<file path="config.mk">
export PLATFORM = ihp-sg13g2
export DESIGN_NAME = fifo_reader
export DESIGN_NICKNAME = d
export VERILOG_FILES = /design/src/rtl/fifo_reader.sv
export SDC_FILE = /design/constraint.sdc
export NUM_CORES = 1
export LEC_CHECK = 0
export ABC_CLOCK_PERIOD_IN_PS = 3680
export BUFFER_PORTS_ARGS = -buffer_cell sg13g2_buf_2
export CORE_AREA = 20 20 116 142
export DETAILED_ROUTE_END_ITERATION = 7
export DIE_AREA = 0 0 136 162
export PLACE_DENSITY = 0.95
export RECOVER_POWER = 50
export REMOVE_ABC_BUFFERS = 1
export SETUP_SLACK_MARGIN = 0.4
export SYNTH_ARGS = -nofsm -noshare
export SYNTH_HDL_FRONTEND = slang
export SYNTH_SLANG_ARGS = --single-unit
</file>
<file path="constraint.sdc">
create_clock -name clK -period 3.68 [get_ports clK]
set_input_delay 0.736 -clock clK [delete_from_list [all_inputs] [get_ports clK]]
set_output_delay 0.736 -clock clK [all_outputs]
set_load 0.02 [all_outputs]
</file>
<file path="src/rtl/fifo_reader.sv">
// fifo_reader: read-side burst engine for the dpram-backed fifo; hides the read latency and presents a valid/ready stream.
// Optional idle timeout on an empty FIFO is enabled by defining FIFO_READER_TIMEOUT_EN.
module fifo_reader #(
    parameter int unsigned DATA    = 16,
    parameter int unsigned ADDR    = 5,
    parameter int unsigned RD_LAT  = 1,
    parameter int unsigned LEN_W   = 8
`ifdef FIFO_READER_TIMEOUT_EN
    ,
    parameter int unsigned TIMEOUT = 64
`endif
) (
    input  logic             clK,
    input  logic             rsT,
    output logic             fifo_RD,
    input  logic [DATA-1:0]  fifo_OUT,
    input  logic [ADDR-1:0]  fifo_COUNT,
    input  logic             start,
    input  logic [LEN_W-1:0] burst_LEN,
    output logic             busy,
    output logic             done,
    output logic             out_VALID,
    output logic [DATA-1:0]  out_DATA,
    output logic             out_LAST,
    input  logic             out_READY
`ifdef FIFO_READER_TIMEOUT_EN
    ,
    output logic             err_TIMEOUT
`endif
);

    localparam int unsigned BUF_DEPTH = RD_LAT + 2;
    localparam int unsigned OCC_W     = $clog2(BUF_DEPTH + 1);
    localparam int unsigned CNT_W     = OCC_W + 2;
    localparam int unsigned PIPE_W    = (RD_LAT == 0) ? 1 : RD_LAT;

    typedef enum logic [1:0] {
        ST_IDLE,
        ST_RUN,
        ST_FLUSH,
        ST_DONE
    } state_t;

    state_t             state_q, state_d;
    logic [LEN_W-1:0]   remain_q, remain_d;
    logic [LEN_W-1:0]   deliver_q, deliver_d;
    logic [PIPE_W-1:0]  pipe_q;
    logic               cap;
    logic [DATA-1:0]    buf_q [BUF_DEPTH];
    logic [DATA-1:0]    buf_d [BUF_DEPTH];
    logic [OCC_W-1:0]   occ_q, occ_d;
    logic [OCC_W-1:0]   wr_idx;
    logic               pop;
    logic               avail;
    logic               credit;
    logic               rd_d;

`ifdef FIFO_READER_TIMEOUT_EN
    localparam int unsigned IDLE_W = $clog2(TIMEOUT + 1);
    logic [IDLE_W-1:0]  idle_q, idle_d;
    logic               err_d;
`endif

    assign pop      = out_VALID & out_READY;
    assign out_DATA = buf_q[0];

    // Subtract the strobe the occupancy input has not yet seen.
    assign avail = fifo_COUNT > ADDR'(fifo_RD);

    // Credit counts buffered words after this cycle's pop plus every read still travelling.
    assign credit = (CNT_W'(occ_q) + CNT_W'(fifo_RD) + CNT_W'($countones(pipe_q)) - CNT_W'(pop))
                    < CNT_W'(BUF_DEPTH);

    // Latency pipe: tags which cycles carry a word on fifo_OUT.
    generate
        if (RD_LAT == 0) begin : g_lat0
            assign pipe_q = '0;
            assign cap    = fifo_RD;
        end else begin : g_latn
            always_ff @(posedge clK or negedge rsT) begin
                if (!rsT) begin
                    pipe_q <= '0;
                end else begin
                    pipe_q[0] <= fifo_RD;
                    for (int i = 1; i < int'(PIPE_W); i++) begin
                        pipe_q[i] <= pipe_q[i-1];
                    end
                end
            end
            assign cap = pipe_q[PIPE_W-1];
        end
    endgenerate

    // Output buffer: entry 0 is the head and drives out_DATA directly.
    always_comb begin
        buf_d  = buf_q;
        wr_idx = occ_q - OCC_W'(pop);
        if (pop) begin
            for (int i = 0; i < int'(BUF_DEPTH) - 1; i++) begin
                buf_d[i] = buf_q[i+1];
            end
        end
        if (cap) begin
            for (int i = 0; i < int'(BUF_DEPTH); i++) begin
                if (OCC_W'(i) == wr_idx) begin
                    buf_d[i] = fifo_OUT;
                end
            end
        end
        occ_d = occ_q + OCC_W'(cap) - OCC_W'(pop);
    end

    // Burst control: next state, counters and read strobe.
    always_comb begin
        state_d   = state_q;
        remain_d  = remain_q;
        deliver_d = deliver_q;
        rd_d      = 1'b0;
`ifdef FIFO_READER_TIMEOUT_EN
        idle_d    = (state_q == ST_RUN && !fifo_RD) ? idle_q : '0;
        err_d     = 1'b0;
`endif
        if (pop && deliver_q != '0) begin
            deliver_d = deliver_q - LEN_W'(1);
        end

        case (state_q)
            ST_IDLE: begin
                if (start) begin
                    if (burst_LEN != '0) begin
                        remain_d  = burst_LEN;
                        deliver_d = burst_LEN;
                        state_d   = ST_RUN;
                    end else begin
                        state_d   = ST_DONE;
                    end
                end
            end
            ST_RUN: begin
                if (remain_q != '0 && avail && credit) begin
                    rd_d     = 1'b1;
                    remain_d = remain_q - LEN_W'(1);
                    if (remain_q == LEN_W'(1)) begin
                        state_d = ST_FLUSH;
                    end
                end
`ifdef FIFO_READER_TIMEOUT_EN
                else if (!avail && !fifo_RD) begin
                    if (idle_q == IDLE_W'(TIMEOUT - 1)) begin
                        // Abandon unissued words so out_LAST lands on the last issued one.
                        deliver_d = deliver_d - remain_q;
                        remain_d  = '0;
                        idle_d    = '0;
                        err_d     = 1'b1;
                        state_d   = ST_FLUSH;
                    end else begin
                        idle_d = idle_q + IDLE_W'(1);
                    end
                end
`endif
            end
            ST_FLUSH: begin
                if (deliver_d == '0) begin
                    state_d = ST_DONE;
                end
            end
            ST_DONE: begin
                state_d = ST_IDLE;
            end
            default: begin
                state_d = ST_IDLE;
            end
        endcase
    end

    always_ff @(posedge clK or negedge rsT) begin
        if (!rsT) begin
            state_q   <= ST_IDLE;
            remain_q  <= '0;
            deliver_q <= '0;
            occ_q     <= '0;
            for (int i = 0; i < int'(BUF_DEPTH); i++) begin
                buf_q[i] <= '0;
            end
            fifo_RD   <= 1'b0;
            busy      <= 1'b0;
            done      <= 1'b0;
            out_VALID <= 1'b0;
            out_LAST  <= 1'b0;
        end else begin
            state_q   <= state_d;
            remain_q  <= remain_d;
            deliver_q <= deliver_d;
            occ_q     <= occ_d;
            buf_q     <= buf_d;
            fifo_RD   <= rd_d;
            busy      <= (state_d == ST_RUN) || (state_d == ST_FLUSH);
            done      <= (state_d == ST_DONE);
            out_VALID <= (occ_d != '0);
            out_LAST  <= (occ_d != '0) && (deliver_d == LEN_W'(1));
        end
    end

`ifdef FIFO_READER_TIMEOUT_EN
    always_ff @(posedge clK or negedge rsT) begin
        if (!rsT) begin
            idle_q      <= '0;
            err_TIMEOUT <= 1'b0;
        end else begin
            idle_q      <= idle_d;
            err_TIMEOUT <= err_d;
        end
    end
`endif

endmodule
</file>
# Word level (Yosys, flattened, before mapping)
# Cells that the tools add are included.
dict set report word_totals {
  register_bits 74
}
dict set report op_classes {
  addsub 8
  magnitude_cmp 2
  n_eq_ne 13
  n_mux 21
  bitwise 1
  reduce_logical 15
}
# cell n
set ops {}
lappend ops {{$mux W8} 7}
lappend ops {{$mux W16} 3}
lappend ops {{$mux W48} 1}
lappend ops {{$mux W32} 1}
lappend ops {{$reduce_bool A8 Y1} 3}
lappend ops {{$eq A8 B1 Y1 const B} 2}
lappend ops {{$pmux W8 S2} 1}
lappend ops {{$sub A8 B1 Y8 const B} 2}
lappend ops {{$mux W2} 5}
lappend ops {{$eq A2 B2 Y1 const B} 4}
lappend ops {{$logic_not A8 Y1} 1}
lappend ops {{$pmux W2 S4} 1}
lappend ops {{$ne A2 B2 Y1 const B} 3}
lappend ops {{$gt A5 B1 Y1} 1}
lappend ops {{$add A3 B1 Y4} 1}
lappend ops {{$eq A2 B1 Y1 const B} 2}
lappend ops {{$logic_and A1 B1 Y1} 4}
lappend ops {{$logic_not A2 Y1} 2}
lappend ops {{$lt A4 B2 Y1 const B} 1}
lappend ops {{$reduce_and A4 Y1} 1}
lappend ops {{$reduce_bool A2 Y1} 2}
lappend ops {{$sub A2 B1 Y2} 2}
lappend ops {{$sub A4 B1 Y4} 1}
lappend ops {{$add A2 B1 Y3} 1}
lappend ops {{7 further kinds} 8}

# Logic depth before layout (Yosys ltp)
# Gate-level depths: netlist of run 1.
dict set report depth {
  ltp_word 9
  mapped_depth 9
  mapped_depth_nobuf 6
}

# Worst setup path before layout of run 1
# Ideal clock, no wire load.
dict set report synth_path {
  kind {in2reg}
  startpoint {input out_READY}
  endpoint {register out_LAST}
  setup_time_ns 0.140
  arrival_time_ns 1.528
  path_slack_ns 2.012
  cell_stages 7
  n_path_buf 1
  path_cell_list {nand3b_1 > buf_1 > nor3_1 > mux2_1 > a22oi_1 > nand4_1 > nor4_1}
}
dict set report synth_between {
  elab_chain_len 8
  word_cells_on_any_way 10
  cone_classes {add/sub (1); eq/ne (1); mux (4); bitwise (1); reduce/logical (3)}
}
# element line_no
set synth_rtl {}
lappend synth_rtl {{from (decl)} 25} ;# input logic out_READY
lappend synth_rtl {{$and A1 B1 Y1 *} 64} ;# assign pop = out_VALID & out_READY;
lappend synth_rtl {{$logic_and A1 B1 Y1} 123} ;# if (pop && deliver_q != '0) begin
lappend synth_rtl {{$mux W8} 123}
lappend synth_rtl {{$mux W8} 130} ;# if (burst_LEN != '0) begin
lappend synth_rtl {{$mux W8} 129} ;# if (start) begin
lappend synth_rtl {{$mux W8} 127} ;# case (state_q)
lappend synth_rtl {{$eq A8 B1 Y1} 200} ;# out_LAST <= (occ_d != '0) && (deliver_d == LEN_W'(1));
lappend synth_rtl {{$logic_and A1 B1 Y1 *} 200}
lappend synth_rtl {{to (signal assigned)} 200}
lappend synth_rtl {{to (decl)} 24} ;# output logic out_LAST,
# Every way passes the cells marked *; elsewhere a longest branch is shown, timed or not.
# A chain may end at the register's enable or synchronous reset.

# Worst setup path after layout of run 1
dict set report layout_path {
  startpoint {input out_READY}
  endpoint {register buf_q, in the netlist out_DATA[8]}
}
dict set report layout_between {
  elab_chain_len 5
  word_cells_on_any_way 6
  cone_classes {add/sub (1); mux (3); bitwise (1); reduce/logical (1)}
}
# element line_no
set layout_rtl {}
lappend layout_rtl {{$and A1 B1 Y1 *} 64}
lappend layout_rtl {{$sub A2 B1 Y2} 97} ;# wr_idx = occ_q - OCC_W'(pop);
lappend layout_rtl {{$logic_not A2 Y1} 105} ;# if (OCC_W'(i) == wr_idx) begin
lappend layout_rtl {{$mux W16} 105}
lappend layout_rtl {{$mux W48 *} 103} ;# if (cap) begin
lappend layout_rtl {{to (signal assigned)} 195} ;# buf_q <= buf_d;
lappend layout_rtl {{to (decl)} 49} ;# logic [DATA-1:0] buf_q [BUF_DEPTH];
# Marked as above.

==> impl_metrics.json, run 1 <==
{
  "clock_latency_ns": 0.33,
  "rsz0062_at_grt": "no",
  "clock_path_buffers": 2,
  "power.share.switching": 0.2595,
  "ys.warnings.count": 1,
  "holdPathEnd": "cap$_DFF_PN0_",
  "layout.nets": 447,
  "rr_endpoint": "out_DATA[8]$_DFF_PN0_",
  "drt-metal2-wl_mm": 6.840,
  "report.final.slew_viol_count": 0,
  "start_util": 0.6150,
  "highest_layer": "Metal5",
  "muxShareOfSynthArea": 0.2188,
  "fp.dieH_um": 162,
  "clock_power_share": 0.162,
  "r2r_slack_ns": 1.82,
  "cts_sinks": 74,
  "synth_cell_types": 31,
  "overflow": 0,
  "drive_gt1_frac": 0.1388,
  "r2r-start": "out_VALID$_DFF_PN0_",
  "port-buffer-count": 53,
  "cts_setup_buffers": 0,
  "viasPerCell": 6.639,
  "grt_usage": 0.08145,
  "seq_area_mm2": 0.003625,
  "io_pins": 54,
  "start_kind": "primary input",
  "synth_comb_area_leader": "multiplexers",
  "slew_headroom": 0.7862,
  "postCtsResizedCells": 0,
  "r2r_cells": 6,
  "dp_hpwl_mm": 9.640,
  "worst-endpoint-required_ns": 3.89,
  "ctsHoldBuffers": 0,
  "netlist_area_mm2": 0.006884,
  "synth_xor_area_frac": 0.01054,
  "multi_input_area_mm2": 0.002863,
  "final_util": 0.6852,
  "wl_metal3_mm": 4.803,
  "worstHoldPathType": "flip-flop to flip-flop",
  "diodes": 0,
  "end_kind": "flip-flop",
  "core-area_mm2": 0.01119,
  "grt_pass1_vias": 2874,
  "max-vdd-ir-drop_uv": 2930,
  "die_x_um": 136,
  "p_leak_nw": 276.8,
  "path_clk_slew_ns": 0.03,
  "internal-power_mw": 2.497,
  "syn_avg_cell_area_um2": 19.90,
  "setup_violations": 0,
  "synth_compound_area_frac": 0.06637,
  "dpl_cell_area_mm2": 0.007279,
  "finalClockSkew_ns": 0.003209,
  "worstPathArrival_ns": 2.34,
  "wl_per_cell_um": 29.51,
  "wl_metal4_um": 673,
  "drv_fanout": 1,
  "drv_cap": 0,
  "taps": 0,
  "firstDrtPassIters": 4,
  "cts.htree.levels": 4,
  "area_growth_pct": 11.41,
  "min_from": "fifo_RD$_DFF_PN0_",
  "worst_pin_slew_ns": 0.5362,
  "fillers": 502,
  "yosys.area_share.simple": 0.1207,
  "dr_total_vias": 2775,
  "grt_max_degree": 17,
  "setup_tns_ns": 0,
  "p_comb_frac": 0.304,
  "seq_power_share": 0.534,
  "period_needed_ns": 2.128,
  "netlist_instances": 346,
  "fmax_mhz": 469.9,
  "p_switching_uw": 874.9,
  "dieArea_mm2": 0.02203,
  "antenna_found_initial": 0,
  "ant_nets": 0,
  "numCtsBuffers": 17,
  "synth-seq-cells": 74,
  "period_share": 0.5783,
  "ys_seq_area_frac": 0.5266,
  "hold_viol_final": 0,
  "cp_max_fo": 8,
  "gp_congestion": 0.5173,
  "power_density_mw_per_mm2": 439.6,
  "grt_pass1_wl_mm": 19.77,
  "cts_tree": "built",
  "status": "finished with violations",
  "root_buffer": "buf_4",
  "failed_checks": "max-fanout violations",
  "final_area_mm2": 0.007669,
  "first_iter_violations": 178,
  "criticalPathCategory": "primary input to flip-flop",
  "holdPathStages": 0,
  "wirelength_mm": 12.34,
  "drc": 0,
  "placementRows": 31
}
==> power by group through the flow <==
stage / clock [mW] / sequential (mW) / combinational [mW]
after global placement: 0 / 1.79 / 0.976
after global routing: 0.586 / 1.83 / 1.12
after floorplan: 0 / 1.82 / 0.698
after detailed placement: 0 / 1.81 / 1.03
after CTS: 0.555 / 1.80 / 1.04
final: 0.545 / 1.80 / 1.03
==> area by class of cell <==
| cell class | instances | area share |
|---|---|---|
| multi-input cells | 222 | 0.3733 |
| repair buffers | 83 | 0.08706 |
| clock buffers | 17 | 0.05110 |
| clock inverters | 6 | 0.004258 |
| inverters | 16 | 0.01159 |
| flip-flops and latches | 74 | 0.4727 |
==> layout by cell type (no fill, tap or decap) <==
cell,instances
o21ai_1,24
nand4_1,6
nor4_1,7
buf_1,47
buf_2,36
a21oi_2,1
nor2b_1,4
dfrbpq_1,74
xor2_1,1
nor2_1,10
nor3_1,11
and2_1,2
a21o_1,2
nand3b_1,5
inv_1,21
a21oi_1,10
nand2b_1,4
buf_8,16
xnor2_1,4
nand2_1,16
inv_2,1
mux2_1,83
nand3_1,13
nand2b_2,1
nor4_2,2
or4_1,1
or2_1,3
a22oi_1,10
and3_1,2
buf_4,1
==> cells by family after synthesis <==
kind of cell / count (synthesis)
AOI/OAI and AO/OA: 47
xor gates and xnor gates: 5
buffers and inverters: 50
DFF: 74
muxes: 83
and+or+nand+nor: 87
==> routing by layer <==
metal | track usage | vias up
Metal1 | - | 1419
Metal2 | 0.2229 | 1249
Metal3 | 0.1118 | 104
Metal4 | 0.003362 | 3
Metal5 | 0 | -
==> synth_stat cells <==
| master | count | share of area |
|---|---|---|
| or2_1 | 3 | 0.0040 |
| buf_8 | 2 | 0.0069 |
| a22oi_1 | 10 | 0.016 |
| a21o_1 | 2 | 0.0037 |
| nor3_1 | 11 | 0.014 |
| nor4_2 | 2 | 0.0063 |
| nor2_1 | 10 | 0.011 |
| nand2b_2 | 1 | 0.0021 |
| nand3_1 | 13 | 0.017 |
| buf_1 | 22 | 0.023 |
| and3_1 | 2 | 0.0037 |
| inv_2 | 1 | 0.0011 |
| xor2_1 | 1 | 0.0021 |
| buf_2 | 9 | 0.012 |
| nand4_1 | 6 | 0.0095 |
| nor2b_1 | 4 | 0.0053 |
| or4_1 | 1 | 0.0021 |
| nand2b_1 | 4 | 0.0053 |
| inv_1 | 15 | 0.012 |
| xnor2_1 | 4 | 0.0084 |
| a21oi_1 | 10 | 0.013 |
| nor4_1 | 7 | 0.011 |
| mux2_1 | 83 | 0.22 |
| dfrbpq_1 | 74 | 0.53 |
| and2_1 | 2 | 0.0026 |
| buf_4 | 1 | 0.0021 |
| a21oi_2 | 1 | 0.0021 |
| nand2_1 | 15 | 0.016 |
| o21ai_1 | 24 | 0.032 |
| nand2_2 | 1 | 0.0016 |
| nand3b_1 | 5 | 0.0092 |
==> stage by stage <==
step | hold WS [ns] | std cells | setup WS [ns] | total power [mW]
6_report | 0.2845 | 418 | 1.552 | 3.372
4_1_cts | 0.2914 | 418 | 1.742 | 3.399
2_1_floorplan | 0.2798 | 312 | 1.267 | 2.521
5_1_grt | 0.2987 | 418 | 1.507 | 3.532
3_3_place_gp | 0.2698 | 395 | 1.511 | 2.761
3_5_place_dp | 0.2754 | 395 | 1.403 | 2.840
==> worst max path at each step <==
stage,startpoint,endpoint,cells after the start
2_1_floorplan,out_READY,buf_q[16]$_DFF_PN0_,4
4_1_cts,out_READY,out_DATA[8]$_DFF_PN0_,7
5_1_grt,out_READY,out_DATA[5]$_DFF_PN0_,7
3_5_place_dp,out_READY,out_DATA[8]$_DFF_PN0_,7
6_report,out_READY,out_DATA[8]$_DFF_PN0_,7
3_3_place_gp,out_READY,buf_q[27]$_DFF_PN0_,8
==> sequential cells by signal, summed over array words and instances (netlist names) <==
name and count:
buf_q 32, busy 1, cap 1, deliver_q 8
done 1, fifo_RD 1, occ_q 2, out_DATA 16
out_LAST 1, out_VALID 1, remain_q 8, state_q 2
==> critical path: stages <==
cell and delay, ns:
buf_1 0.09, nand2_1 0.21, xor2_1 0.23, nand3_1 0.50
buf_1 0.24, buf_1 0.17, mux2_1 0.16
Note: power is estimated with default switching activity, not from simulation.
==> run 2, diff against run 1 <==
--- a/config.mk
+++ b/config.mk
@@ -5,12 +5,12 @@
 export SDC_FILE = /design/constraint.sdc
 export NUM_CORES = 1
 export LEC_CHECK = 0
-export ABC_CLOCK_PERIOD_IN_PS = 3680
+export ABC_CLOCK_PERIOD_IN_PS = 2070
 export BUFFER_PORTS_ARGS = -buffer_cell sg13g2_buf_2
-export CORE_AREA = 20 20 116 142
+export CORE_AREA = 20 20 119 146
 export DETAILED_ROUTE_END_ITERATION = 7
-export DIE_AREA = 0 0 136 162
-export PLACE_DENSITY = 0.95
+export DIE_AREA = 0 0 139 166
+export PLACE_DENSITY = 0.9
 export RECOVER_POWER = 50
 export REMOVE_ABC_BUFFERS = 1
 export SETUP_SLACK_MARGIN = 0.4
==> constraint.sdc (replaced) <==
create_clock -name clK -period 2.07 [get_ports clK]
set_input_delay 0.414 -clock clK [delete_from_list [all_inputs] [get_ports clK]]
set_output_delay 0.414 -clock clK [all_outputs]
set_load 0.02 [all_outputs]
==> impl_metrics.json, run 2 (same netlist as run 1, synthesis figures left out) <==
{
  "layout_common_cells": "83 x mux2_1, 74 x dfrbpq_1, 49 x buf_2",
  "postCtsResizedCells": 0,
  "cts.htree.levels": 4,
  "grt_pass1_vias": 2779,
  "dpl_cell_area_mm2": 0.007319,
  "path_clk_slew_ns": 0.03,
  "setup_tns_ns": 0,
  "power.share.switching": 0.2562,
  "worst_pin_slew_ns": 0.3624,
  "holdPathStages": 3,
  "cp_slowest_cell": "buf_1",
  "max_stage_delay_ns": 0.25,
  "diodes": 0,
  "period_needed_ns": 1.602,
  "status": "finished with violations",
  "drv_cap": 0,
  "die_x_um": 139,
  "criticalPathCategory": "flip-flop to flip-flop",
  "drv_fanout": 1,
  "drive_gt1_frac": 0.1663,
  "io_pins": 54,
  "final_area_mm2": 0.007758,
  "finalClockSkew_ns": 0.004966,
  "p_switching_mw": 1.544,
  "dr_total_vias": 2840,
  "worstHoldPathType": "primary input to flip-flop",
  "r2r_slack_ns": 0.47,
  "drc": 0,
  "largest_reg_flops": 32,
  "layout.nets": 456,
  "grt_max_degree": 17,
  "cts_tree": "built",
  "clock_path_buffers": 2,
  "r2r_cells": 7,
  "numCtsBuffers": 17,
  "seq_power_share": 0.530,
  "start_util": 0.5784,
  "fp.dieH_um": 166,
  "clock_power_share": 0.161,
  "port-buffer-count": 53,
  "p_leak_nw": 311.5,
  "cpMostUsedCell": "buf_1",
  "core-area_mm2": 0.01190,
  "placementRows": 32,
  "min_from": "burst_LEN[0]",
  "wl_per_cell_um": 28.39,
  "taps": 0,
  "worst-endpoint-required_ns": 2.29,
  "worstPathArrival_ns": 1.82,
  "setup_violations": 0,
  "power_density_mw_per_mm2": 776.9,
  "hold_viol_final": 0,
  "holdPathEnd": "remain_q[0]$_DFFE_PN0P_",
  "layoutNonFillerInstCount": 427,
  "overflow": 0,
  "end_kind": "flip-flop",
  "final_common_cell": "mux2_1",
  "grt_pass1_wl_mm": 18.95,
  "gp_congestion": 0.5288,
  "slew_headroom": 0.8554,
  "wirelength_mm": 12.12,
  "grt_usage": 0.07393,
  "ant_nets": 0,
  "clock_latency_ns": 0.34,
  "p_comb_frac": 0.309,
  "failed_checks": "max-fanout violations",
  "dp.cells": 400,
  "dieArea_mm2": 0.02307,
  "firstDrtPassIters": 4,
  "period_share": 0.7741,
  "rsz0062_at_grt": "no",
  "antenna_found_initial": 0,
  "top_register": "buf_q",
  "path_cells": "nand2_1, buf_1, buf_1, buf_1, buf_1, mux2_1, mux2_1",
  "r2r-start": "out_VALID$_DFF_PN0_",
  "internal-power_mw": 4.483,
  "dp_hpwl_mm": 9.367,
  "cp_max_fo": 8,
  "area_growth_pct": 12.70,
  "fmax_mhz": 624.0,
  "report.final.slew_viol_count": 0,
  "start_kind": "flip-flop",
  "max-vdd-ir-drop_uv": 6271,
  "first_iter_violations": 197,
  "root_buffer": "buf_4",
  "cts_sinks": 74,
  "rr_endpoint": "buf_q[20]$_DFF_PN0_",
  "viasPerCell": 6.651
}
[run 2: layer usage]
layer	vias up	routed length, um	global-route usage
Metal5	-	0	0
Metal4	0	658	0
Metal3	109	4922	0.1019
Metal2	1294	6543	0.2065
Metal1	1437	-	-
[run 2: how the worst max path moves through the flow]
stage	start	cells past startpoint	slack [ns]	to
floorplan	out_READY	4	-0.02	buf_q[16]$_DFF_PN0_
global placement	out_READY	8	0.32	out_DATA[10]$_DFF_PN0_
detailed placement	out_READY	8	0.25	buf_q[20]$_DFF_PN0_
CTS	occ_q[0]$_DFF_PN0_	8	0.41	remain_q[4]$_DFFE_PN0P_
global route	out_VALID$_DFF_PN0_	7	0.39	out_DATA[5]$_DFF_PN0_
finish	out_VALID$_DFF_PN0_	7	0.47	buf_q[20]$_DFF_PN0_
[run 2: through the flow]
step           setup slack [ns]  utilization  hold WS, ns  power (mW)
6_report                 0.4675       0.6518       0.2687       6.028
5_1_grt                  0.3912       0.6518       0.2411       6.315
4_1_cts                  0.4140       0.6506       0.2572       6.021
3_5_place_dp             0.2498       0.6149       0.2796       5.029
3_3_place_gp             0.3245       0.6149       0.2660       4.915
2_1_floorplan          -0.02123            -       0.2798       4.482
[run 2: cell type report]
cell class / count / area (um2)
Clock buffer: 17 / 391.9
Clock inverter: 6 / 32.66
Fill cell: 574 / 4144
Inverter: 16 / 88.91
Multi-Input combinational cell: 222 / 2863
Sequential cell: 74 / 3625
Timing Repair Buffer: 92 / 756.6
[run 2: critical path, delay by kind of cell (launching register included)]
family                 cells  cell delay [ns]
DFF                        1             0.20
buffers and inverters      4             0.87
and+or+nand+nor            1             0.07
muxes                      2             0.34
[run 2: power by group through the flow]
stage | sequential [mW] | clock, mW | combinational, mW
after global placement | 3.18 | 0 | 1.73
after CTS | 3.20 | 0.985 | 1.84
after global routing | 3.25 | 1.04 | 2.03
final | 3.19 | 0.973 | 1.86
after floorplan | 3.24 | 0 | 1.24
after detailed placement | 3.22 | 0 | 1.81
[run 2: repair_timing]
item,4_1_cts,5_1_grt
setup endpoints to repair,0,4
setup buffers,0,4
hold buffers,0,0
hold endpoints to repair,0,0
==> run 3, diff against run 2 <==
--- a/config.mk
+++ b/config.mk
@@ -5,7 +5,7 @@
 export SDC_FILE = /design/constraint.sdc
 export NUM_CORES = 1
 export LEC_CHECK = 0
-export ABC_CLOCK_PERIOD_IN_PS = 2070
+export ABC_CLOCK_PERIOD_IN_PS = 1600
 export BUFFER_PORTS_ARGS = -buffer_cell sg13g2_buf_2
 export CORE_AREA = 20 20 119 146
 export DETAILED_ROUTE_END_ITERATION = 7
==> constraint.sdc (replaced) <==
create_clock -name clK -period 1.6 [get_ports clK]
set_input_delay 0.32 -clock clK [delete_from_list [all_inputs] [get_ports clK]]
set_output_delay 0.32 -clock clK [all_outputs]
set_load 0.02 [all_outputs]
==> impl_metrics.json, run 3 (same netlist as run 1, synthesis figures left out) <==
{
  "drc": 0,
  "dp_hpwl_mm": 9.623,
  "period_share": 0.8026,
  "top_register": "buf_q",
  "io_pins": 54,
  "gp_congestion": 0.5250,
  "post-place-ws_ns": 0.03427,
  "period_needed_ns": 1.284,
  "numCtsBuffers": 17,
  "layoutNonFillerInstCount": 459,
  "cts_sinks": 74,
  "dp.cells": 405,
  "end_kind": "flip-flop",
  "start_kind": "flip-flop",
  "die_x_um": 139,
  "criticalPathCategory": "flip-flop to flip-flop",
  "worst-endpoint-required_ns": 1.82,
  "grt_pass1_wl_mm": 19.86,
  "wl_per_cell_um": 28.20,
  "diodes": 0,
  "path_clk_slew_ns": 0.04,
  "port-buffer-count": 53,
  "viasPerCell": 6.560,
  "firstDrtPassIters": 4,
  "placementRows": 32,
  "start_util": 0.5784,
  "drt-metal2-wl_mm": 7.244,
  "max-vdd-ir-drop_uv": 7704,
  "dr_total_vias": 3011,
  "grt_max_degree": 17,
  "layout_common_cells": "83 x mux2_1, 70 x dfrbpq_1, 59 x buf_2",
  "layout.nets": 488,
  "cts.htree.levels": 4,
  "drv_cap": 0,
  "rr_endpoint": "remain_q[0]$_DFFE_PN0P_",
  "worst_pin_slew_ns": 0.2459,
  "fp.dieH_um": 166,
  "cpMostUsedCell": "buf_4",
  "fin_hold_ws_ns": 0.1736,
  "min_from": "burst_LEN[3]",
  "dieArea_mm2": 0.02307,
  "clock_latency_ns": 0.34,
  "p_leak_nw": 291.3,
  "final_util": 0.6931,
  "first_iter_violations": 253,
  "antenna_found_initial": 0,
  "power_density_mw_per_mm2": 1005,
  "drv_fanout": 1,
  "finalClockSkew_ns": 0.004739,
  "report.final.slew_viol_count": 0,
  "area_growth_pct": 19.85,
  "r2r_cells": 9,
  "drive_gt1_frac": 0.2418,
  "seq_area_mm2": 0.003632,
  "fin_ws_ns": 0.3159,
  "failed_checks": "max-fanout violations",
  "r2r_slack_ns": 0.32,
  "path_cells": "buf_4, or2_1, nand3_1, nand4_1, o21ai_1, buf_4, buf_8, mux2_1, nand2_1",
  "multi_input_area_mm2": 0.002932,
  "holdPathStages": 3,
  "path_buf_inv": 3,
  "worstHoldPathType": "primary input to flip-flop",
  "rsz0062_at_grt": "yes",
  "wl_metal3_mm": 5.139,
  "wl_metal4_um": 560,
  "cp_slowest_cell": "dfrbpq_1",
  "fmax_mhz": 778.7,
  "slew_headroom": 0.9019,
  "max_stage_delay_ns": 0.20,
  "largest_reg_flops": 32,
  "final_common_cell": "mux2_1",
  "ctsHoldBuffers": 0,
  "wirelength_mm": 12.94,
  "ant_nets": 0,
  "overflow": 0,
  "holdPathEnd": "deliver_q[3]$_DFF_PN0_",
  "setup_violations": 0,
  "hold_viol_final": 0,
  "worstPathArrival_ns": 1.50,
  "path_delay_family": "simple AND/OR/NAND/NOR gates",
  "core-area_mm2": 0.01190,
  "status": "finished with violations",
  "fillers": 531,
  "cts_tree": "built",
  "clock_path_buffers": 2,
  "grt_usage": 0.07574,
  "root_buffer": "buf_4",
  "cp_max_fo": 4,
  "grt_pass1_vias": 2951,
  "r2r-start": "occ_q[0]$_DFF_PN0_",
  "taps": 0
}
run 3: worst max path at each step:
stage | startpoint | end | slack [ns] | cells after the start
2_1_floorplan | out_READY | buf_q[16]$_DFF_PN0_ | -0.40 | 4
3_3_place_gp | out_READY | buf_q[4]$_DFFE_PN0P_ | 0.09 | 7
3_5_place_dp | out_READY | remain_q[4]$_DFFE_PN0P_ | 0.03 | 8
4_1_cts | occ_q[0]$_DFF_PN0_ | remain_q[0]$_DFFE_PN0P_ | 0.36 | 8
5_1_grt | occ_q[0]$_DFF_PN0_ | remain_q[0]$_DFFE_PN0P_ | 0.21 | 9
6_report | occ_q[0]$_DFF_PN0_ | remain_q[0]$_DFFE_PN0P_ | 0.32 | 9
run 3: routing by layer:
metal,vias to the layer above,global-route usage,share of wire
Metal3,103,0.1099,0.40
Metal5,-,0,0
Metal4,0,0,0.043
Metal2,1413,0.2043,0.56
Metal1,1495,-,-
run 3: what timing repair did:
item                       in CTS  in global routing
setup buffers                  20                 11
pin swaps                      11                 12
setup endpoints to repair      59                 62
gates resized for setup        24                 29
run 3: layout make-up:
type | count | share of cell area
clock buffer | 17 | 0.04750
clock inverter | 6 | 0.003959
inverter | 16 | 0.01100
multi-input combinational | 222 | 0.3554
sequential | 74 | 0.4403
timing repair buffer | 124 | 0.1419
run 3: worst reg2reg max path, stage delays in order (launching register included):
cell      delay, ns
dfrbpq_1       0.20
buf_4          0.09
or2_1          0.11
nand3_1        0.05
nand4_1        0.14
o21ai_1        0.14
buf_4          0.15
buf_8          0.08
mux2_1         0.15
nand2_1        0.04
run 3: per-stage QoR:
stage / setup TNS, ns / area (um2) / power (mW)
after floorplan: -20.25 / 6581 / 5.798
after global placement: 0 / 7359 / 6.405
after detailed placement: 0 / 7359 / 6.561
after CTS: 0 / 8027 / 8.053
after global routing: 0 / 8250 / 8.672
final: 0 / 8250 / 8.292
run 3: where the power goes:
| group | switching [mW] | internal (mW) |
|---|---|---|
| logic | 1.23 | 1.64 |
| clock network | 0.493 | 0.764 |
| registers | 0.415 | 3.75 |
